Note: the PDK is modified. The flow below ran on IHP SG13G2 with a modified .lib file, in which the cells' delays, pin capacitances and power were randomly rescaled. The results are therefore not those of the original IHP SG13G2. The other PDK files (.lef, .gds, wire RC) are unchanged.

===== src/rtl/pipe_stage.sv =====
`default_nettype none
// ============================================================================
// Module      : pipe_stage
// Description : One elastic pipeline stage: a valid bit plus a data word,
//               with the accept/advance handshake that lets bubbles collapse
//               so a full chain still moves one word per cycle.
// Revision    : 1.0 - initial release
// ============================================================================
module pipe_stage #(
    parameter int WIDTH = 16
) (
    input  logic             clk,
    input  logic             rst,
    input  logic             flush,
    input  logic             i_up_valid,
    input  logic [WIDTH-1:0] i_up_data,
    input  logic             i_down_accept,
    output logic             o_accept,
    output logic             o_valid,
    output logic [WIDTH-1:0] o_data
);

    logic             r_valid;
    logic [WIDTH-1:0] r_data;
    logic             w_advance;

    // The held word leaves when the next stage (or the consumer) takes it.
    assign w_advance = r_valid & i_down_accept;
    // A stage can load when it is empty or emptying this cycle.
    assign o_accept  = ~r_valid | w_advance;

    assign o_valid = r_valid;
    assign o_data  = r_data;

    // Reset clears everything; flush only drops the valid bit and keeps data.
    always_ff @(posedge clk) begin
        if (rst) begin
            r_valid <= 1'b0;
            r_data  <= '0;
        end else if (flush) begin
            r_valid <= 1'b0;
        end else if (o_accept) begin
            r_valid <= i_up_valid;
            r_data  <= i_up_data;
        end
    end

endmodule
`default_nettype wire


===== src/rtl/pipe_register.sv =====
`default_nettype none
// ============================================================================
// Module      : pipe_register
// Description : Parameterised valid/ready register pipeline of STAGES elastic
//               stages with flush and a registered occupancy counter. The only
//               combinational path is the ready chain out_ready -> in_ready.
// Revision    : 1.0 - initial release
// ============================================================================
module pipe_register #(
    parameter  int WIDTH  = 16,
    parameter  int STAGES = 2,
    localparam int CW     = $clog2(STAGES + 1)
) (
    input  logic             clk,
    input  logic             rst,
    input  logic             flush,
    input  logic             in_valid,
    output logic             in_ready,
    input  logic [WIDTH-1:0] in_data,
    output logic             out_valid,
    input  logic             out_ready,
    output logic [WIDTH-1:0] out_data,
    output logic [CW-1:0]    count
);

    // w_accept[i] is stage i's accept; the extra top bit is the consumer.
    logic [STAGES:0]   w_accept;
    logic [STAGES-1:0] w_valid;
    logic [WIDTH-1:0]  w_data [STAGES];
    logic              w_in_xfer;
    logic              w_out_xfer;
    logic [CW-1:0]     r_count;

    assign w_accept[STAGES] = out_ready;

    // Input is refused during reset and flush so nothing sneaks past a discard.
    assign in_ready   = w_accept[0] & ~flush & ~rst;
    assign w_in_xfer  = in_valid & in_ready;

    assign out_valid  = w_valid[STAGES-1];
    assign out_data   = w_data[STAGES-1];
    assign w_out_xfer = out_valid & out_ready;
    assign count      = r_count;

    for (genvar gi = 0; gi < STAGES; gi++) begin : g_stage
        logic             w_up_valid;
        logic [WIDTH-1:0] w_up_data;

        if (gi == 0) begin : g_head
            assign w_up_valid = w_in_xfer;
            assign w_up_data  = in_data;
        end else begin : g_body
            assign w_up_valid = w_valid[gi-1];
            assign w_up_data  = w_data[gi-1];
        end

        pipe_stage #(
            .WIDTH (WIDTH)
        ) u_stage (
            .clk           (clk),
            .rst           (rst),
            .flush         (flush),
            .i_up_valid    (w_up_valid),
            .i_up_data     (w_up_data),
            .i_down_accept (w_accept[gi+1]),
            .o_accept      (w_accept[gi]),
            .o_valid       (w_valid[gi]),
            .o_data        (w_data[gi])
        );
    end

    // Occupancy tracks transfers in and out; a simultaneous pair cancels.
    always_ff @(posedge clk) begin
        if (rst || flush) begin
            r_count <= '0;
        end else if (w_in_xfer && !w_out_xfer) begin
            r_count <= r_count + CW'(1);
        end else if (!w_in_xfer && w_out_xfer) begin
            r_count <= r_count - CW'(1);
        end
    end

endmodule
`default_nettype wire

===== config.mk =====
export PLATFORM = ihp-sg13g2
export DESIGN_NAME = pipe_register
export DESIGN_NICKNAME = d
export VERILOG_FILES = /design/src/rtl/pipe_stage.sv /design/src/rtl/pipe_register.sv
export SDC_FILE = /design/constraint.sdc
export NUM_CORES = 1
export LEC_CHECK = 0
export BUFFER_PORTS_ARGS = -buffer_cell sg13g2_buf_2
export CORE_MARGIN = 25
export CORE_UTILIZATION = 40
export CTS_BUF_LIST = sg13g2_buf_4
export CTS_CLUSTER_SIZE = 4
export DETAILED_ROUTE_END_ITERATION = 10
export GPL_TIMING_DRIVEN = 0
export LIB_FILES = /design/modified/sg13g2_stdcell_typ_1p20V_25C.lib
export SLEW_MARGIN = 0
export SYNTH_ARGS = -nofsm -noshare
export SYNTH_HDL_FRONTEND = slang
export SYNTH_SLANG_ARGS = --single-unit

===== constraint.sdc =====
create_clock -name clk -period 1.3 [get_ports clk]
set_input_delay 0.26 -clock clk [delete_from_list [all_inputs] [get_ports clk]]
set_output_delay 0.26 -clock clk [all_outputs]
set_load 0.03 [all_outputs]

===== ihp-sg13g2_excerpts/config.mk =====
# From ihp-sg13g2/config.mk (excerpt)
# The design's config.mk overrides what is set with ?=.
export DONT_USE_CELLS += \
sg13g2_lgcp_1 \
sg13g2_sighold \
sg13g2_slgcp_1 \
sg13g2_dfrbp_2
export IO_PLACER_V ?= Metal2
export IO_PLACER_H ?= Metal3
export MIN_ROUTING_LAYER    ?= Metal2
export MAX_ROUTING_LAYER    ?= Metal5

===== ihp-sg13g2_excerpts/tech.lef =====
# From ihp-sg13g2/lef/sg13g2_tech.lef (excerpt)
LAYER Metal1
  TYPE ROUTING ;
  DIRECTION HORIZONTAL ;
  PITCH 0.42 ;
  WIDTH 0.16 ;
END Metal1
LAYER Metal2
  TYPE ROUTING ;
  DIRECTION VERTICAL ;
  PITCH 0.48 ;
  WIDTH 0.20 ;
END Metal2
LAYER Metal3
  TYPE ROUTING ;
  DIRECTION HORIZONTAL ;
  PITCH 0.42 ;
  WIDTH 0.20 ;
END Metal3
LAYER Metal4
  TYPE ROUTING ;
  DIRECTION VERTICAL ;
  PITCH 0.48 ;
  WIDTH 0.20 ;
END Metal4
LAYER Metal5
  TYPE ROUTING ;
  DIRECTION HORIZONTAL ;
  PITCH 0.42 ;
  WIDTH 0.20 ;
END Metal5
# From ihp-sg13g2/lef/sg13g2_stdcell.lef (excerpt)
SITE CoreSite
  CLASS CORE ;
  SIZE 0.48 BY 3.78 ;
END CoreSite

===== ihp-sg13g2_excerpts/setRC.tcl =====
# From ihp-sg13g2/setRC.tcl (excerpt)
# Resistance in kohm and capacitance in pF, per um of wire. Final timing uses extracted values instead.
set_layer_rc -layer Metal2 -resistance 2.53519E-03 -capacitance 1.69121E-04
set_layer_rc -layer Metal3 -resistance 1.54329E-03 -capacitance 1.82832E-04
set_layer_rc -layer Metal4 -resistance 6.31424E-04 -capacitance 1.66454E-04
set_layer_rc -layer Metal5 -resistance 6.84051E-04 -capacitance 8.57431E-05
set_wire_rc -signal -resistance 2.07259E-03 -capacitance 1.73072E-04
set_wire_rc -clock -resistance 2.48603E-03 -capacitance 1.44812E-04

===== ihp-sg13g2_excerpts/modified/cells.lib =====
/* modified .lib: these are not the original PDK's values */
/* Excerpt of the modified library that the flow read. It holds, for a selection of cell families,
   the type with the most total area after synthesis (run 1). It also covers part of the worst setup
   path after layout (run 1). Delay tables are given for some arcs of that path, cut to the rows and
   columns near its slews and loads. Of an arc's conditions, only those that set its delay on the
   path are kept. Further tables are examples, with their first few index points only. Everything
   else is left out. */
/* /design/modified/sg13g2_stdcell_typ_1p20V_25C.lib (modified) */
library (sg13g2_stdcell_typ_1p20V_25C) {
  delay_model : table_lookup;
  capacitive_load_unit (1,pf);
  leakage_power_unit : "1pW";
  time_unit : "1ns";
  voltage_unit : "1V";
  nom_voltage : 1.2;
  power_lut_template (POWER_7x7ds1) {
    variable_1 : input_transition_time;
    variable_2 : total_output_net_capacitance;
  }
  lu_table_template (TIMING_DELAY_7x7ds1) {
    variable_1 : input_net_transition;
    variable_2 : total_output_net_capacitance;
  }
  power_lut_template (passive_POWER_7x1ds1) {
    variable_1 : input_transition_time;
  }
  cell (sg13g2_a21o_2) {
    area : 14.5152;
    pin (X) {
      direction : "output";
      function : "((A1*A2)+B1)";
      max_capacitance : 0.6;
      timing () {
        related_pin : "A2";
        timing_sense : positive_unate;
        timing_type : combinational;
        when : "!B1";
        cell_rise (TIMING_DELAY_7x7ds1) {
          index_1 ("0.0966, 0.174, 0.3294");
          index_2 ("0.001, 0.0468");
          values ( \
            "0.139055, 0.226348", \
            "0.167689, 0.256551", \
            "0.211068, 0.303567" \
          );
        }
      }
    }
    pin (A1) {
      direction : "input";
      capacitance : 0.00278278;
      rise_capacitance : 0.00275005;
      fall_capacitance : 0.00281552;
    }
    pin (A2) {
      direction : "input";
      capacitance : 0.00277668;
      rise_capacitance : 0.00280267;
      fall_capacitance : 0.0027507;
    }
    pin (B1) {
      direction : "input";
      capacitance : 0.00263859;
      rise_capacitance : 0.00268346;
      fall_capacitance : 0.00259372;
    }
  }
  cell (sg13g2_a21oi_1) {
    area : 9.072;
    cell_leakage_power : 201.48;
    pin (Y) {
      direction : "output";
      function : "!((A1*A2)+B1)";
      max_capacitance : 0.3;
      internal_power () {
        related_pin : "B1";
        rise_power (POWER_7x7ds1) {
          index_1 ("0.0186, 0.0966, 0.174");
          index_2 ("0.001, 0.0234");
          values ( \
            "0.00205045, 0.00245955", \
            "0.0019961, 0.00223201", \
            "0.0021369, 0.00216202" \
          );
        }
      }
    }
    pin (A1) {
      direction : "input";
      capacitance : 0.00289336;
      rise_capacitance : 0.00286648;
      fall_capacitance : 0.00292024;
    }
    pin (A2) {
      direction : "input";
      capacitance : 0.00292751;
      rise_capacitance : 0.00297199;
      fall_capacitance : 0.00288303;
    }
    pin (B1) {
      direction : "input";
      capacitance : 0.00276316;
      rise_capacitance : 0.00283085;
      fall_capacitance : 0.00269548;
    }
  }
  cell (sg13g2_a21oi_2) {
    area : 14.5152;
    pin (Y) {
      direction : "output";
      function : "!((A1*A2)+B1)";
      max_capacitance : 0.6;
      timing () {
        related_pin : "A2";
        timing_sense : negative_unate;
        timing_type : combinational;
        cell_rise (TIMING_DELAY_7x7ds1) {
          index_1 ("0.0186, 0.0966");
          index_2 ("0.001, 0.0468");
          values ( \
            "0.0571148, 0.20801", \
            "0.0879744, 0.245119" \
          );
        }
      }
    }
    pin (A1) {
      direction : "input";
      capacitance : 0.00558052;
      rise_capacitance : 0.00552779;
      fall_capacitance : 0.00563324;
    }
    pin (A2) {
      direction : "input";
      capacitance : 0.00583707;
      rise_capacitance : 0.00592451;
      fall_capacitance : 0.00574963;
    }
    pin (B1) {
      direction : "input";
      capacitance : 0.00541451;
      rise_capacitance : 0.00555038;
      fall_capacitance : 0.00527862;
    }
  }
  cell (sg13g2_buf_1) {
    area : 7.2576;
    pin (X) {
      direction : "output";
      function : "A";
      max_capacitance : 0.3;
      timing () {
        related_pin : "A";
        timing_sense : positive_unate;
        timing_type : combinational;
        cell_rise (TIMING_DELAY_7x7ds1) {
          index_1 ("0.0186, 0.0966");
          index_2 ("0.039, 0.0648, 0.108");
          values ( \
            "0.11599, 0.168498, 0.256207", \
            "0.140799, 0.193224, 0.281068" \
          );
        }
      }
    }
    pin (A) {
      direction : "input";
      capacitance : 0.00269343;
      rise_capacitance : 0.00272835;
      fall_capacitance : 0.00265852;
    }
  }
  cell (sg13g2_buf_8) {
    area : 23.5872;
    cell_leakage_power : 997.474;
    pin (X) {
      direction : "output";
      function : "A";
      max_capacitance : 2.4;
      timing () {
        related_pin : "A";
        timing_sense : positive_unate;
        timing_type : combinational;
        cell_rise (TIMING_DELAY_7x7ds1) {
          index_1 ("0.0186, 0.0966");
          index_2 ("0.001, 0.1872");
          values ( \
            "0.0407854, 0.093959", \
            "0.0683853, 0.122417" \
          );
        }
      }
    }
    pin (A) {
      direction : "input";
      capacitance : 0.0101933;
      rise_capacitance : 0.0103635;
      fall_capacitance : 0.010023;
    }
  }
  cell (sg13g2_dfrbpq_1) {
    area : 48.9888;
    cell_leakage_power : 893.403;
    pin (Q) {
      direction : "output";
      function : "IQ";
      max_capacitance : 0.3;
      timing () {
        related_pin : "CLK";
        timing_sense : non_unate;
        timing_type : rising_edge;
        cell_rise (TIMING_DELAY_7x7ds1) {
          index_1 ("0.0186, 0.0966, 0.174");
          index_2 ("0.001, 0.0234, 0.039");
          values ( \
            "0.121923, 0.172814, 0.2066", \
            "0.151229, 0.202568, 0.236445", \
            "0.171251, 0.222495, 0.256363" \
          );
        }
      }
    }
    pin (CLK) {
      direction : "input";
      capacitance : 0.00299125;
      rise_capacitance : 0.0032069;
      fall_capacitance : 0.00273967;
      internal_power () {
        rise_power (passive_POWER_7x1ds1) {
          index_1 ("0.0186, 0.0966");
          values ( \
            "0.00872697, 0.0084218" \
          );
        }
      }
    }
    pin (D) {
      direction : "input";
      capacitance : 0.00153319;
      rise_capacitance : 0.00152229;
      fall_capacitance : 0.0015441;
    }
    pin (RESET_B) {
      direction : "input";
      capacitance : 0.00549359;
      rise_capacitance : 0.00550432;
      fall_capacitance : 0.00548465;
    }
    ff (IQ,IQN) {
      clear : "RESET_B'";
      clocked_on : "CLK";
      next_state : "D";
    }
  }
  cell (sg13g2_nand2_1) {
    area : 7.2576;
    cell_leakage_power : 127.556;
    pin (Y) {
      direction : "output";
      function : "!(A*B)";
      max_capacitance : 0.3;
      internal_power () {
        related_pin : "B";
        rise_power (POWER_7x7ds1) {
          index_1 ("0.0186, 0.0966, 0.174");
          index_2 ("0.001, 0.0234, 0.039");
          values ( \
            "0.00180306, 0.00193944, 0.00191662", \
            "0.00166205, 0.00181361, 0.00181841", \
            "0.00176959, 0.00175661, 0.00179091" \
          );
        }
      }
    }
    pin (A) {
      direction : "input";
      capacitance : 0.00331882;
      rise_capacitance : 0.00336679;
      fall_capacitance : 0.00327085;
    }
    pin (B) {
      direction : "input";
      capacitance : 0.00342484;
      rise_capacitance : 0.00356043;
      fall_capacitance : 0.00328923;
    }
  }
  cell (sg13g2_nand2_2) {
    area : 10.8864;
    pin (Y) {
      direction : "output";
      function : "!(A*B)";
      max_capacitance : 0.6;
      timing () {
        related_pin : "B";
        timing_sense : negative_unate;
        timing_type : combinational;
        cell_fall (TIMING_DELAY_7x7ds1) {
          index_1 ("0.0966, 0.174, 0.3294");
          index_2 ("0.001, 0.0468");
          values ( \
            "0.0659588, 0.195676", \
            "0.0813352, 0.231958", \
            "0.100553, 0.291526" \
          );
        }
      }
    }
    pin (A) {
      direction : "input";
      capacitance : 0.00643036;
      rise_capacitance : 0.00653685;
      fall_capacitance : 0.00632388;
    }
    pin (B) {
      direction : "input";
      capacitance : 0.0065701;
      rise_capacitance : 0.00684516;
      fall_capacitance : 0.00629504;
    }
  }
  cell (sg13g2_nor2_1) {
    area : 7.2576;
    cell_leakage_power : 163.359;
    pin (Y) {
      direction : "output";
      function : "!(A+B)";
      max_capacitance : 0.3;
    }
    pin (A) {
      direction : "input";
      capacitance : 0.00276702;
      rise_capacitance : 0.00274108;
      fall_capacitance : 0.00279295;
    }
    pin (B) {
      direction : "input";
      capacitance : 0.00265634;
      rise_capacitance : 0.00272342;
      fall_capacitance : 0.00258926;
    }
  }
  cell (sg13g2_nor2b_2) {
    area : 12.7008;
    pin (Y) {
      direction : "output";
      function : "!(A+!B_N)";
      max_capacitance : 0.6;
      timing () {
        related_pin : "B_N";
        timing_sense : positive_unate;
        timing_type : combinational;
        cell_rise (TIMING_DELAY_7x7ds1) {
          index_1 ("0.0186, 0.0966");
          index_2 ("0.001, 0.0468");
          values ( \
            "0.0675593, 0.184025", \
            "0.100262, 0.216829" \
          );
        }
      }
    }
    pin (A) {
      direction : "input";
      capacitance : 0.0051612;
      rise_capacitance : 0.00530346;
      fall_capacitance : 0.00501895;
    }
    pin (B_N) {
      direction : "input";
      capacitance : 0.00243923;
      rise_capacitance : 0.00247977;
      fall_capacitance : 0.00239869;
    }
  }
  cell (sg13g2_o21ai_1) {
    area : 9.072;
    cell_leakage_power : 173.497;
    pin (Y) {
      direction : "output";
      function : "!((A1+A2)*B1)";
      max_capacitance : 0.3;
      timing () {
        related_pin : "A1";
        timing_sense : negative_unate;
        timing_type : combinational;
        cell_rise (TIMING_DELAY_7x7ds1) {
          index_1 ("0.0186, 0.0966, 0.174");
          index_2 ("0.001, 0.0234");
          values ( \
            "0.0862255, 0.288479", \
            "0.122999, 0.330281", \
            "0.14691, 0.366057" \
          );
        }
      }
    }
    pin (A1) {
      direction : "input";
      capacitance : 0.00431558;
      rise_capacitance : 0.00443415;
      fall_capacitance : 0.00419702;
    }
    pin (A2) {
      direction : "input";
      capacitance : 0.00427597;
      rise_capacitance : 0.00451525;
      fall_capacitance : 0.00403668;
    }
    pin (B1) {
      direction : "input";
      capacitance : 0.00410833;
      rise_capacitance : 0.00422351;
      fall_capacitance : 0.00399314;
    }
  }
  cell (sg13g2_or2_1) {
    area : 9.072;
    cell_leakage_power : 237.833;
    pin (X) {
      direction : "output";
      function : "(A+B)";
      max_capacitance : 0.3;
      timing () {
        related_pin : "A";
        timing_sense : positive_unate;
        timing_type : combinational;
        cell_rise (TIMING_DELAY_7x7ds1) {
          index_1 ("0.0186, 0.0966");
          index_2 ("0.001, 0.0234");
          values ( \
            "0.0445297, 0.0966494", \
            "0.073889, 0.126422" \
          );
        }
      }
    }
    pin (A) {
      direction : "input";
      capacitance : 0.00291312;
      rise_capacitance : 0.00290197;
      fall_capacitance : 0.00292426;
    }
    pin (B) {
      direction : "input";
      capacitance : 0.0027106;
      rise_capacitance : 0.00277177;
      fall_capacitance : 0.00264942;
    }
  }
  cell (sg13g2_tiehi) {
    area : 7.2576;
    cell_leakage_power : 90.0025;
    pin (L_HI) {
      direction : "output";
      function : "1";
    }
  }
  cell (sg13g2_xor2_1) {
    area : 14.5152;
    cell_leakage_power : 454.65;
    pin (X) {
      direction : "output";
      function : "(A^B)";
      max_capacitance : 0.3;
      timing () {
        related_pin : "A";
        timing_sense : non_unate;
        timing_type : combinational;
        cell_rise (TIMING_DELAY_7x7ds1) {
          index_1 ("0.0186, 0.0966, 0.174");
          index_2 ("0.001, 0.0234, 0.039");
          values ( \
            "0.062837, 0.204014, 0.300705", \
            "0.0934534, 0.239431, 0.336437", \
            "0.11219, 0.269244, 0.367062" \
          );
        }
      }
    }
    pin (A) {
      direction : "input";
      capacitance : 0.00608999;
      rise_capacitance : 0.00616247;
      fall_capacitance : 0.00601749;
    }
    pin (B) {
      direction : "input";
      capacitance : 0.00544375;
      rise_capacitance : 0.00552978;
      fall_capacitance : 0.00535772;
    }
  }
}

The following results are with the modified .lib, not the original.
The excerpt's cells in the synthesized netlist (run 1)
Cells by type: dfrbpq_1 (number 36, area 1763.6 sq um); nand2_1 (number 54, area 391.9 sq um); a21oi_1 (number 25, area 226.8 sq um); a21oi_2 (number 11, area 159.7 sq um); nand2_2 (number 10, area 108.9 sq um); buf_8 (number 2, area 47.2 sq um); nor2_1 (number 4, area 29.0 sq um); buf_1 (number 3, area 21.8 sq um); or2_1 (number 2, area 18.1 sq um); a21o_2 (number 1, area 14.5 sq um); xor2_1 (number 1, area 14.5 sq um); nor2b_2 (number 1, area 12.7 sq um); o21ai_1 (number 1, area 9.1 sq um); tiehi (number 1, area 7.3 sq um); other types (9) (number 11, area 152.4 sq um); total (number 163, area 2977.4 sq um).

Worst setup path after layout (run 1), arc by arc
With extracted wires. A load is pins plus wire; the timer also models wire resistance, so a delay can differ from the table's value at that load.

Path kind: register to register. Launch clock arrival: 0.1610 ns.

Arc by arc: dfrbpq_1 (pins CLK->Q, edge in and out rise->rise, input wire delay 0.0000 ns, input transition 0.0288 ns, output load 0.0205 pF, arc delay 0.1699 ns, arrival at the output 0.3309 ns); nor2b_2 (pins B_N->Y, edge in and out rise->rise, input wire delay 0.0001 ns, input transition 0.0705 ns, output load 0.0310 pF, arc delay 0.1654 ns, arrival at the output 0.4964 ns); a21o_2 (pins A2->X, edge in and out rise->rise, input wire delay 0.0004 ns, input transition 0.1213 ns, output load 0.0115 pF, arc delay 0.1683 ns, arrival at the output 0.6651 ns); buf_8 (pins A->X, edge in and out rise->rise, input wire delay 0.0001 ns, input transition 0.0464 ns, output load 0.0538 pF, arc delay 0.0653 ns, arrival at the output 0.7304 ns); buf_16 (pins A->X, edge in and out rise->rise, input wire delay 0.0011 ns, input transition 0.0290 ns, output load 0.0237 pF, arc delay 0.0478 ns, arrival at the output 0.7793 ns); buf_1 (pins A->X, edge in and out rise->rise, input wire delay 0.0002 ns, input transition 0.0148 ns, output load 0.0674 pF, arc delay 0.1720 ns, arrival at the output 0.9516 ns); nand2_2 (pins B->Y, edge in and out rise->fall, input wire delay 0.0003 ns, input transition 0.2030 ns, output load 0.0072 pF, arc delay 0.1065 ns, arrival at the output 1.0584 ns); a21oi_2 (pins A2->Y, edge in and out fall->rise, input wire delay 0.0001 ns, input transition 0.0614 ns, output load 0.0042 pF, arc delay 0.0848 ns, arrival at the output 1.1432 ns).

Arrival time: 1.1432 ns. Required time: 1.3620 ns. Path slack: 0.2187 ns.

The following results are with the modified .lib, not the original.
==> metrics.md, run 1 <==
| Metric | Value |
|---|---|
| Post-Route WL | `5300 µm` |
| Full die area | `roughly 0.019 mm²` |
| FF-to-FF End | `g_stage[0].u_stage.o_data[0]$_SDFFE_PP0P_` |
| Syn Inst Count | `163` |
| Required time of the worst setup path | `1.36 ns` |
| Routed length per instance | `20.54 µm` |
| Max Slew Vio Count | `0` |
| DR top layer | `Metal4` |
| Reg2Reg Depth | `7` |
| TritonCTS clock tree | `done` |
| Max_cap viols | `0` |
| Combinational share of power | `0.084` |
| GR Overflow Total | `0` |
| Largest delay share family, worst path | `buffers and inverters` |
| Clock Root Buffer | `buf_4` |
| Rel. slew slack | `0.9159` |
| DP Wirelength | `about 4300 µm` |
| Routability cong. | `~0.48` |
| Crit-path cells | `nor2b_2, a21o_2, buf_8, buf_16, buf_1, nand2_2, a21oi_2` |
| Critical Path Source Type | `register` |
| Crit end category | `register` |
| Clk slew on worst S/H paths | `0.03 ns` |
| Post-CTS setup-driven buffer insertion count | `0` |
| Vias in the first global route | `1376` |
| Hold Path Class | `in2reg` |
| Flop2flop setup slack | `around 0.22 ns` |
| Flops & latches, synth | `36` |
| Net switching power | `just under 0.4 mW` |
| Yosys Warn Count | `1` |
| Starting density of the core | `0.4191` |
| Worst path max stage delay | `0.17 ns` |
| Period Utilization, post-route | `0.8318` |
| Setup TNS Final | `0 ns` |
| Critical Path Fanout Max | `8` |
| Worst setup path end | `g_stage[0].u_stage.o_data[0]$_SDFFE_PP0P_` |
| Final worst path period need | `1.081 ns` |
| Final Skew | `0.001583 ns` |
| Antenna violations before repair | `0` |
| Worst EP arrival | `1.14 ns` |
| Post-Synthesis Cell Area | `0.002977 mm²` |
| All-layer global routing usage | `0.04268` |
| Core Area | `0.007105 mm²` |
| Synthesis-to-finish area growth | `27.54%` |
| RSZ-0062 raised after global routing | `false` |
| Post-layout power | `1.877 mW` |
| Worst-skew pair later-pin latency | `0.16 ns` |
| Worst setup path start | `g_stage[1].u_stage.o_valid$_SDFFE_PP0P_` |
| Final Hold Viols | `0` |
| Max-fanout violation count | `0` |
| Cts bufs inserted | `9` |
| CTS sink cnt | `36` |
| Worst setup path class | `reg2reg` |
| Avg Cell Area, Syn | `18.27 µm²` |
| Final Worst Setup Slack | `0.2187 ns` |
| Leakage | `353.1 nW` |
| Clock Path Buffers | `2` |
| Site Rows | `22` |
| Flop pwr share | `0.663` |
| Vias | `1217` |
| Largest net degree at the start of global routing | `9` |
| Wl on Metal2 | `2965 µm` |
| Sw Share | `0.2052` |
| Share of cells above drive strength 1 | `0.3062` |
| NumNets Final | `around 280` |
| WL Metal4 | `27 µm` |
| Max rail drop VDD | `around 0.016 V` |
| Dpl ws | `around 0.13 ns` |
| Ports | `41` |
| Critical Path Stages | `7` |
| # hold bufs at CTS | `0` |
| Final Setup Violations | `0` |
| Drc violations | `0` |
| WL Metal3 | `2307 µm` |
| DRT iter0 DRCs | `47` |
| Vias per inst | `4.717` |
| Tapcells | `0` |
| Main flop type after synthesis | `dfrbpq_1` |
| Worst Tran Pin Value | `0.2109 ns` |
| Reg2reg start | `g_stage[1].u_stage.o_valid$_SDFFE_PP0P_` |
| Post-DRT Antenna Nets | `0` |
| Synth cell types | `23` |
| Hold_ws | `0.2275 ns` |
| Worst path slowest cell | `dfrbpq_1` |
| Ant diodes | `0` |
| IO Port Bufs | `40` |
| P_int | `1.492 mW` |
| Worst Path Buf+Inv | `3` |
| Register area share after synthesis | `0.5923` |
| DRT Pass-1 Iters | `4` |
| H-tree depth | `3` |
| Clock power frac | `0.253` |
| First-pass GRT wire length | `8308 µm` |
| Die Ht | `136.3 µm` |
| Cts repair resizes | `0` |
| Power Dens Cells | `494.4 mW/mm²` |
| Achievable Freq | `924.8 MHz` |
| Die width | `136.3 µm` |
| Status | `complete, no violations` |
## how the worst min path moves through the flow
| stage | start | end | slack [ns] | depth (start not counted) |
|---|---|---|---|---|
| 2_1_floorplan | g_stage[0].u_stage.o_data[3]$_SDFFE_PP0P_ | g_stage[0].u_stage.o_data[3]$_SDFFE_PP0P_ | 0.24 | 2 |
| 3_3_place_gp | g_stage[0].u_stage.o_data[3]$_SDFFE_PP0P_ | g_stage[1].u_stage.o_data[3]$_SDFFE_PP0P_ | 0.25 | 2 |
| 3_5_place_dp | g_stage[0].u_stage.o_data[7]$_SDFFE_PP0P_ | g_stage[1].u_stage.o_data[7]$_SDFFE_PP0P_ | 0.25 | 2 |
| 4_1_cts | rst | g_stage[0].u_stage.o_data[3]$_SDFFE_PP0P_ | 0.22 | 2 |
| 5_1_grt | rst | g_stage[0].u_stage.o_data[3]$_SDFFE_PP0P_ | 0.22 | 2 |
| 6_report | rst | g_stage[0].u_stage.o_data[3]$_SDFFE_PP0P_ | 0.23 | 2 |
## per-layer routing
| metal | GRT usage | vias to the layer above |
|---|---|---|
| Metal4 | 0 | 0 |
| Metal1 | - | 716 |
| Metal2 | 0.1089 | 495 |
| Metal3 | 0.06671 | 6 |
| Metal5 | 0 | - |
## cell usage in the layout (no fill, tap or decap)
| master | n |
|---|---|
| nand2_1 | 54 |
| buf_2 | 42 |
| dfrbpq_1 | 36 |
| tiehi | 36 |
| a21oi_1 | 25 |
| a21oi_2 | 11 |
| buf_4 | 10 |
| nand2_2 | 10 |
| buf_1 | 10 |
| nor2_1 | 4 |
| inv_1 | 4 |
| or2_1 | 2 |
| buf_8 | 2 |
| nand3_1 | 2 |
| nor2b_2 | 1 |
| a21o_2 | 1 |
| buf_16 | 1 |
| nor2_2 | 1 |
| o21ai_1 | 1 |
| nor2b_1 | 1 |
| nand3b_1 | 1 |
| a21o_1 | 1 |
| a22oi_1 | 1 |
| xor2_1 | 1 |
## cells in the mapped netlist (2+ instances only)
cell type,number,area (µm²)
a21oi_1,25,226.8
a21oi_2,11,159.7
buf_1,3,21.77
buf_2,2,18.14
buf_8,2,47.17
dfrbpq_1,36,1764
nand2_1,54,391.9
nand2_2,10,108.9
nand3_1,2,18.14
nor2_1,4,29.03
or2_1,2,18.14
## through the flow
stage | utilization | instances | instance area (µm²)
after floorplan | - | 198 | 3231
after global placement | 0.5059 | 238 | 3594
after detailed placement | 0.5130 | 245 | 3645
after CTS | 0.5345 | 258 | 3798
after global routing | 0.5345 | 258 | 3798
final | 0.5345 | 258 | 3798
## worst register-to-register path, stage delays in order, from the launching register on
cell	delay (ns)
dfrbpq_1	0.17
nor2b_2	0.17
a21o_2	0.17
buf_8	0.07
buf_16	0.05
buf_1	0.17
nand2_2	0.11
a21oi_2	0.08
## logic make-up (layout without fill, tap and decap cells)
| kind of cell | after synthesis | count (layout) | synth area share |
|---|---|---|---|
| AOI/OAI and AO/OA | 40 | 40 | 0.1456 |
| xor gates and xnor gates | 1 | 1 | 0.004875 |
| buffers and inverters | 9 | 69 | 0.04936 |
| DFF | 36 | 36 | 0.5923 |
| other | 1 | 36 | 0.002438 |
| and+or+nand+nor | 76 | 76 | 0.2054 |
## power groups by stage
stage | combinational [mW] | sequential (mW) | clock (mW)
2_1_floorplan | 0.0870 | 1.27 | 0
4_1_cts | 0.160 | 1.24 | 0.496
3_3_place_gp | 0.153 | 1.25 | 0
3_5_place_dp | 0.160 | 1.25 | 0
5_1_grt | 0.178 | 1.25 | 0.549
6_report | 0.158 | 1.24 | 0.476
## area by class of cell
| cell class | count | area (µm²) |
|---|---|---|
| Sequential cell | 36 | 1764 |
| Buffer | 9 | 147.0 |
| Tie cell | 36 | 261.3 |
| Timing Repair Buffer | 47 | 413.7 |
| Clock inverter | 4 | 21.77 |
| Clock buffer | 9 | 130.6 |
| Multi-Input combinational cell | 117 | 1060 |
| Fill cell | 407 | 3308 |
## flip-flops by register name, indices dropped and copies added, names as in the netlist
| name | count |
|---|---|
| g_stage.u_stage.o_valid | 2 |
| g_stage.u_stage.o_data | 32 |
| count | 2 |
Power figures use the tool's default switching activity.
==> run 2, diff against run 1 <==
--- a/config.mk
+++ b/config.mk
@@ -5,6 +5,7 @@
 export SDC_FILE = /design/constraint.sdc
 export NUM_CORES = 1
 export LEC_CHECK = 0
+export ABC_AREA = 1
 export BUFFER_PORTS_ARGS = -buffer_cell sg13g2_buf_2
 export CORE_MARGIN = 25
 export CORE_UTILIZATION = 40
@@ -13,6 +14,7 @@
 export DETAILED_ROUTE_END_ITERATION = 10
 export GPL_TIMING_DRIVEN = 0
 export LIB_FILES = /design/modified/sg13g2_stdcell_typ_1p20V_25C.lib
+export PLACE_DENSITY = 0.66
 export SLEW_MARGIN = 0
 export SYNTH_ARGS = -nofsm -noshare
 export SYNTH_HDL_FRONTEND = slang
==> constraint.sdc (replaced) <==
create_clock -name clk -period 0.95 [get_ports clk]
set_input_delay 0.19 -clock clk [delete_from_list [all_inputs] [get_ports clk]]
set_output_delay 0.19 -clock clk [all_outputs]
set_load 0.03 [all_outputs]
The following results are with the modified .lib, not the original.
==> run 2 against run 1 <==
Power rose by 42%. Routed wire length rose by 6.2%. Sequential share of layout area fell by 0.31 points. Flip-flop and latch count did not move. Die area rose by 0.23%. Critical path depth rose by 1. Synthesized cell count rose by 5.5%. Register-to-register slack got worse by 0.10 ns. Clock skew barely moved. Highest routed layer unchanged.
==> metrics.md, run 2 <==
| Metric | Value |
|---|---|
| Max FFs per register | `32` |
| Cell with the most instances after synthesis | `nor2_1` |
| Dpl ws | `-0.01965 ns` |
| Hold_ws | `0.1556 ns` |
| Start point of the worst hold path | `rst` |
| Final Hold Viols | `0` |
| Rel. slew slack | `0.9403` |
| Die Ht | `136.4 µm` |
| Full die area | `0.01861 mm²` |
| Global routing's busiest layer | `Metal2` |
| Share of cells above drive strength 1 | `0.2900` |
| Grt Metal3 use | `0.06710` |
| FILL cells | `436` |
| Flop2flop setup slack | `0.12 ns` |
| Starting density of the core | `0.4182` |
| Tapcells | `0` |
| Largest delay share family, worst path | `simple AND/OR/NAND/NOR gates` |
| Crit-path cells | `inv_2, nor3_2, nor2_2, inv_4, buf_8, buf_1, nor2_1, nor3_2` |
| Flops & latches, synth | `36` |
| Max Slew Vio Count | `0` |
| Drc violations | `0` |
| Vias in the first global route | `1354` |
| Critical Path Source Type | `register` |
| NumNets Final | `288` |
| Worst setup path class | `reg2reg` |
| Worst Tran Pin Value | `between 0.1 and 0.15 ns` |
| Main flop type after synthesis | `dfrbpq_1` |
| Routed length per instance | `roughly 21 µm` |
| Core Area | `between 0.007 and 0.008 mm²` |
| Worst path slowest cell | `dfrbpq_1` |
| DP Wirelength | `4321 µm` |
| Share of the synthesized area in the top cell type | `0.5902` |
| Ant diodes | `0` |
| Yosys Warn Count | `1` |
| Die width | `136.4 µm` |
| Most frequent cells in the layout | `68 x nor2_1, 42 x buf_2, 36 x dfrbpq_1, 36 x tiehi, 23 x nor3_1` |
| All-layer global routing usage | `0.04426` |
| Final core utilization | `0.5350` |
| Hold path endpoint | `g_stage[1].u_stage.o_data[14]$_SDFFE_PP0P_` |
| Crit end category | `register` |
| Period Utilization, post-route | `0.8789` |
| Post-Synthesis Cell Area | `0.002988 mm²` |
| Routability cong. | `0.4770` |
| Avg Cell Area, Syn | `17.37 µm²` |
| Post-CTS setup-driven buffer insertion count | `0` |
| Reg2Reg Depth | `8` |
| Required time of the worst setup path | `1.01 ns` |
| Final worst path period need | `0.8350 ns` |
| Final Setup Violations | `0` |
| GR Overflow Total | `0` |
| First-pass GRT wire length | `8524 µm` |
| Worst Path Buf+Inv | `4` |
| Cell accounting for the most synthesized area | `dfrbpq_1` |
| Synth area leaders | `dfrbpq_1 59%, nor2_1 17%, nor3_2 8.2%, nor3_1 7.0%, nor2_2 1.8%` |
| Worst path max stage delay | `0.15 ns` |
| Vias | `1234` |
| Cts bufs inserted | `9` |
| RSZ-0062 raised after global routing | `false` |
| Post-Route WL | `5626 µm` |
| Status | `complete, no violations` |
| Clk slew on worst S/H paths | `0.03 ns` |
| Site Rows | `22` |
| Vias per inst | `between 4 and 5` |
| Most common cell after layout, fill and taps aside | `nor2_1` |
| Ports | `41` |
| Clock Path Buffers | `2` |
| Synth cell types | `17` |
| Synth top cells by count | `68 x nor2_1, 36 x dfrbpq_1, 23 x nor3_1` |
| H-tree depth | `3` |
| DRT Pass-1 Iters | `4` |
| Max_cap viols | `0` |
| Power Dens Cells | `697.5 mW/mm²` |
| Achievable Freq | `1198 MHz` |
| Worst EP arrival | `~0.90 ns` |
| Hold Crit Depth | `2` |
| Max-fanout violation count | `0` |
| Largest net degree at the start of global routing | `9` |
| Hold Path Class | `in2reg` |
| Metal2 Track Usage GR | `0.1155` |
| FF-to-FF End | `g_stage[0].u_stage.o_data[14]$_SDFFE_PP0P_` |
| Clock Root Buffer | `buf_4` |
| Register area share after synthesis | `0.5902` |
| CP most frequent cell | `nor3_2` |
| Synthesis-to-finish area growth | `27.93%` |
| Leakage | `~350 nW` |
| Cts repair resizes | `0` |
| Reg2reg start | `g_stage[1].u_stage.o_valid$_SDFFE_PP0P_` |
| Antenna violations before repair | `0` |
| DP Area | `approximately 0.0037 mm²` |
| Metal4 global-route usage | `0` |
| DRT iter0 DRCs | `52` |
| # hold bufs at CTS | `0` |
| Syn Inst Count | `172` |
| Final Worst Setup Slack | `0.1150 ns` |
| Post-DRT Antenna Nets | `0` |
| TritonCTS clock tree | `done` |
| Final instance area | `roughly 0.0038 mm²` |
| CTS sink cnt | `36` |
| Worst-skew pair later-pin latency | `0.16 ns` |
| Critical Path Fanout Max | `8` |
| Final Skew | `0.001725 ns` |
| IO Port Bufs | `40` |
| Max rail drop VDD | `0.004616 V` |
==> run 2: power breakdown <==
part	internal, mW	switching (mW)	total [mW]
clock	0.286	0.382	0.668
combinational	0.0905	0.178	0.269
sequential	1.70	0.0261	1.73
==> run 2: worst max path at each step <==
stage / startpoint / cells past startpoint / endpoint
final: g_stage[1].u_stage.o_valid$_SDFFE_PP0P_ / 8 / g_stage[0].u_stage.o_data[14]$_SDFFE_PP0P_
after global routing: g_stage[1].u_stage.o_valid$_SDFFE_PP0P_ / 8 / g_stage[0].u_stage.o_data[14]$_SDFFE_PP0P_
after CTS: g_stage[1].u_stage.o_valid$_SDFFE_PP0P_ / 8 / g_stage[0].u_stage.o_data[14]$_SDFFE_PP0P_
after detailed placement: out_ready / 8 / g_stage[0].u_stage.o_data[14]$_SDFFE_PP0P_
after global placement: out_ready / 7 / g_stage[0].u_stage.o_data[11]$_SDFFE_PP0P_
after floorplan: g_stage[1].u_stage.o_valid$_SDFFE_PP0P_ / 7 / g_stage[0].u_stage.o_data[10]$_SDFFE_PP0P_
==> run 2: metrics by stage <==
step | cells | setup TNS [ns] | power (mW)
detailed placement | 254 | -0.1117 | 2.015
global placement | 247 | 0 | 2.003
CTS | 267 | 0 | 2.693
floorplan | 207 | 0 | 1.910
global route | 269 | 0 | 2.801
finish | 269 | 0 | 2.666
==> run 2: area by class of cell <==
class                           instances  area (µm²)  area share
Tie cell                               36       261.3     0.06834
Timing Repair Buffer                   49       428.2      0.1120
Clock inverter                          4       21.77    0.005695
Sequential cell                        36        1764      0.4613
Buffer                                  7       78.02     0.02041
Clock buffer                            9       130.6     0.03417
Multi-Input combinational cell        117        1063      0.2781
Inverter                               11       76.20     0.01993
==> run 2: metal layers <==
layer	wire length (µm)	up-vias	part of all wire
Metal2	3276	491	0.58
Metal4	27	0	0.0048
Metal1	-	737	-
Metal5	0	-	0
Metal3	2322	6	0.41
==> run 2: kinds of logic after synthesis <==
logic type | after synthesis | share of synthesized area
and+or+nand+nor | 114 | 0.3449
other | 1 | 0.002429
AOI/OAI and AO/OA | 2 | 0.006072
buffers and inverters | 18 | 0.05161
DFF | 36 | 0.5902
xor gates and xnor gates | 1 | 0.004857
==> run 3, diff against run 2 <==
--- a/config.mk
+++ b/config.mk
@@ -14,7 +14,6 @@
 export DETAILED_ROUTE_END_ITERATION = 10
 export GPL_TIMING_DRIVEN = 0
 export LIB_FILES = /design/modified/sg13g2_stdcell_typ_1p20V_25C.lib
-export PLACE_DENSITY = 0.66
 export SLEW_MARGIN = 0
 export SYNTH_ARGS = -nofsm -noshare
 export SYNTH_HDL_FRONTEND = slang
==> constraint.sdc (replaced) <==
create_clock -name clk -period 0.8 [get_ports clk]
set_input_delay 0.16 -clock clk [delete_from_list [all_inputs] [get_ports clk]]
set_output_delay 0.16 -clock clk [all_outputs]
set_load 0.03 [all_outputs]
The following results are with the modified .lib, not the original.
==> run 3 against run 2 <==
Hold slack got worse by 0.026 ns. Utilization grew 1.7 points. Largest power group unchanged. Count of clock-buffer cells in the layout unchanged. Sequential share of layout area down 1.4 points. Global-route usage hardly changed. First-iteration DRC count shrank 31%. Routed wire length is 0.30% higher. Highest routed layer unchanged. Critical endpoint is now count[1]$_SDFFE_PP0P_. Critical path depth up 2.
==> metrics.md, run 3 (synthesis gave the netlist of run 2 again) <==
| Metric | Value |
|---|---|
| Hold_ws | `~0.13 ns` |
| Max_cap viols | `0` |
| Flop2flop setup slack | `around 0.0093 ns` |
| Final Worst Setup Slack | `0.009344 ns` |
| Cts bufs inserted | `9` |
| Critical Path Fanout Max | `3` |
| Rel. slew slack | `0.9420` |
| Placed cells | `between 200 and 300` |
| Final Hold Viols | `0` |
| Max-fanout violation count | `0` |
| Vias in the first global route | `1417` |
| Setup TNS Final | `0 ns` |
| Synthesis-to-finish area growth | `32.00%` |
| Hold Path Class | `in2reg` |
| H-tree depth | `3` |
| Worst EP arrival | `between 0.8 and 0.9 ns` |
| Max Slew Vio Count | `0` |
| Worst setup path class | `reg2reg` |
| Required time of the worst setup path | `0.87 ns` |
| DRT iter0 DRCs | `36` |
| Final Skew | `approximately 0.0037 ns` |
| Final Setup Violations | `0` |
| FILL cells | `423` |
| # hold bufs at CTS | `0` |
| Clk slew on worst S/H paths | `0.03 ns` |
| Most frequent cells in the layout | `65 x nor2_1, 47 x buf_2, 36 x tiehi` |
| Vias | `1275` |
| Achievable Freq | `1265 MHz` |
| Clock Root Buffer | `buf_4` |
| Die Ht | `136.4 µm` |
| Ports | `between 40 and 50` |
| First-pass GRT wire length | `8690 µm` |
| Routability cong. | `0.4871` |
| Final worst path period need | `~0.8 ns` |
| Routed length per instance | `approximately 20 µm` |
| Antenna violations before repair | `0` |
| Max rail drop VDD | `0.005414 V` |
| Critical Path Source Type | `register` |
| NumNets Final | `297` |
| Post-layout power | `3.167 mW` |
| Largest net degree at the start of global routing | `9` |
| Crit end category | `register` |
| Starting density of the core | `0.4182` |
| Drc violations | `0` |
| Die width | `136.4 µm` |
| Ant diodes | `0` |
| Status | `complete, no violations` |
| Final core utilization | `0.5521` |
| Post-Route WL | `approximately 5600 µm` |
| Fin cells | `278` |
| Clock Path Buffers | `2` |
| Most common cell after layout, fill and taps aside | `nor2_1` |
| TritonCTS clock tree | `done` |
| Core Area | `0.007145 mm²` |
| Site Rows | `22` |
| Vias per inst | `4.586` |
| DP Wirelength | `4391 µm` |
| Period Utilization, post-route | `0.9883` |
| Max FFs per register | `32` |
| Worst Tran Pin Value | `0.1455 ns` |
| All-layer global routing usage | `0.04453` |
| Leakage | `340.9 nW` |
| Final instance area | `about 0.004 mm²` |
| DRT Pass-1 Iters | `4` |
| Post-DRT Antenna Nets | `0` |
| DP Area | `between 0.003 and 0.004 mm²` |
| RSZ-0062 raised after global routing | `true` |
| Full die area | `0.01861 mm²` |
| Worst-skew pair later-pin latency | `0.16 ns` |
| GR Overflow Total | `0` |
| Dpl ws | `-0.1553 ns` |
| Tapcells | `0` |
| Share of cells above drive strength 1 | `0.3237` |
| CTS sink cnt | `36` |
| IO Port Bufs | `40` |
| Power Dens Cells | `803.0 mW/mm²` |
## run 3: where the power goes
| part | internal [mW] | switching, mW |
|---|---|---|
| sequential | 2.02 | 0.0320 |
| combinational | 0.116 | 0.216 |
| clock | 0.339 | 0.440 |
## run 3: critical path, cell delays in order (launching register included)
cell	delay (ns)
dfrbpq_2	0.15
inv_4	0.03
nor3_2	0.03
buf_2	0.05
buf_2	0.06
nor3_2	0.10
inv_1	0.05
nor3_2	0.11
nor2_2	0.05
nor2b_2	0.05
nor3_2	0.03
## run 3: worst paths after layout
check | startpoint | to | depth (start not counted)
worst min register to register | g_stage[0].u_stage.o_data[8]$_SDFFE_PP0P_ | g_stage[1].u_stage.o_data[8]$_SDFFE_PP0P_ | 2
worst max register to register | g_stage[1].u_stage.o_valid$_SDFFE_PP0P_ | count[1]$_SDFFE_PP0P_ | 10
worst max-delay path | g_stage[1].u_stage.o_valid$_SDFFE_PP0P_ | count[1]$_SDFFE_PP0P_ | 10
worst min-delay path | rst | g_stage[1].u_stage.o_data[14]$_SDFFE_PP0P_ | 2
## run 3: final cells by class
class                           count  area [µm²]  share of cell area
Buffer                              7       78.02             0.01978
Clock buffer                        9       130.6             0.03312
Clock inverter                      4       21.77            0.005520
Inverter                           11       83.46             0.02116
Multi-Input combinational cell    117        1085              0.2751
Sequential cell                    36        1765              0.4476
Tie cell                           36       261.3             0.06624
Timing Repair Buffer               58       518.9              0.1316
## run 3: repair_timing
item	in CTS	in global routing
setup buffers	5	6
pin swaps	3	9
endpoints found under the setup margin	16	19
gates resized for setup	1	15
## run 3: metal layers
| metal | routed length [µm] | track usage | vias to the layer above |
|---|---|---|---|
| Metal3 | 2673 | 0.07704 | 2 |
| Metal1 | - | - | 754 |
| Metal4 | 26 | 0.002018 | 0 |
| Metal5 | 0 | 0 | - |
| Metal2 | 2944 | 0.1019 | 519 |
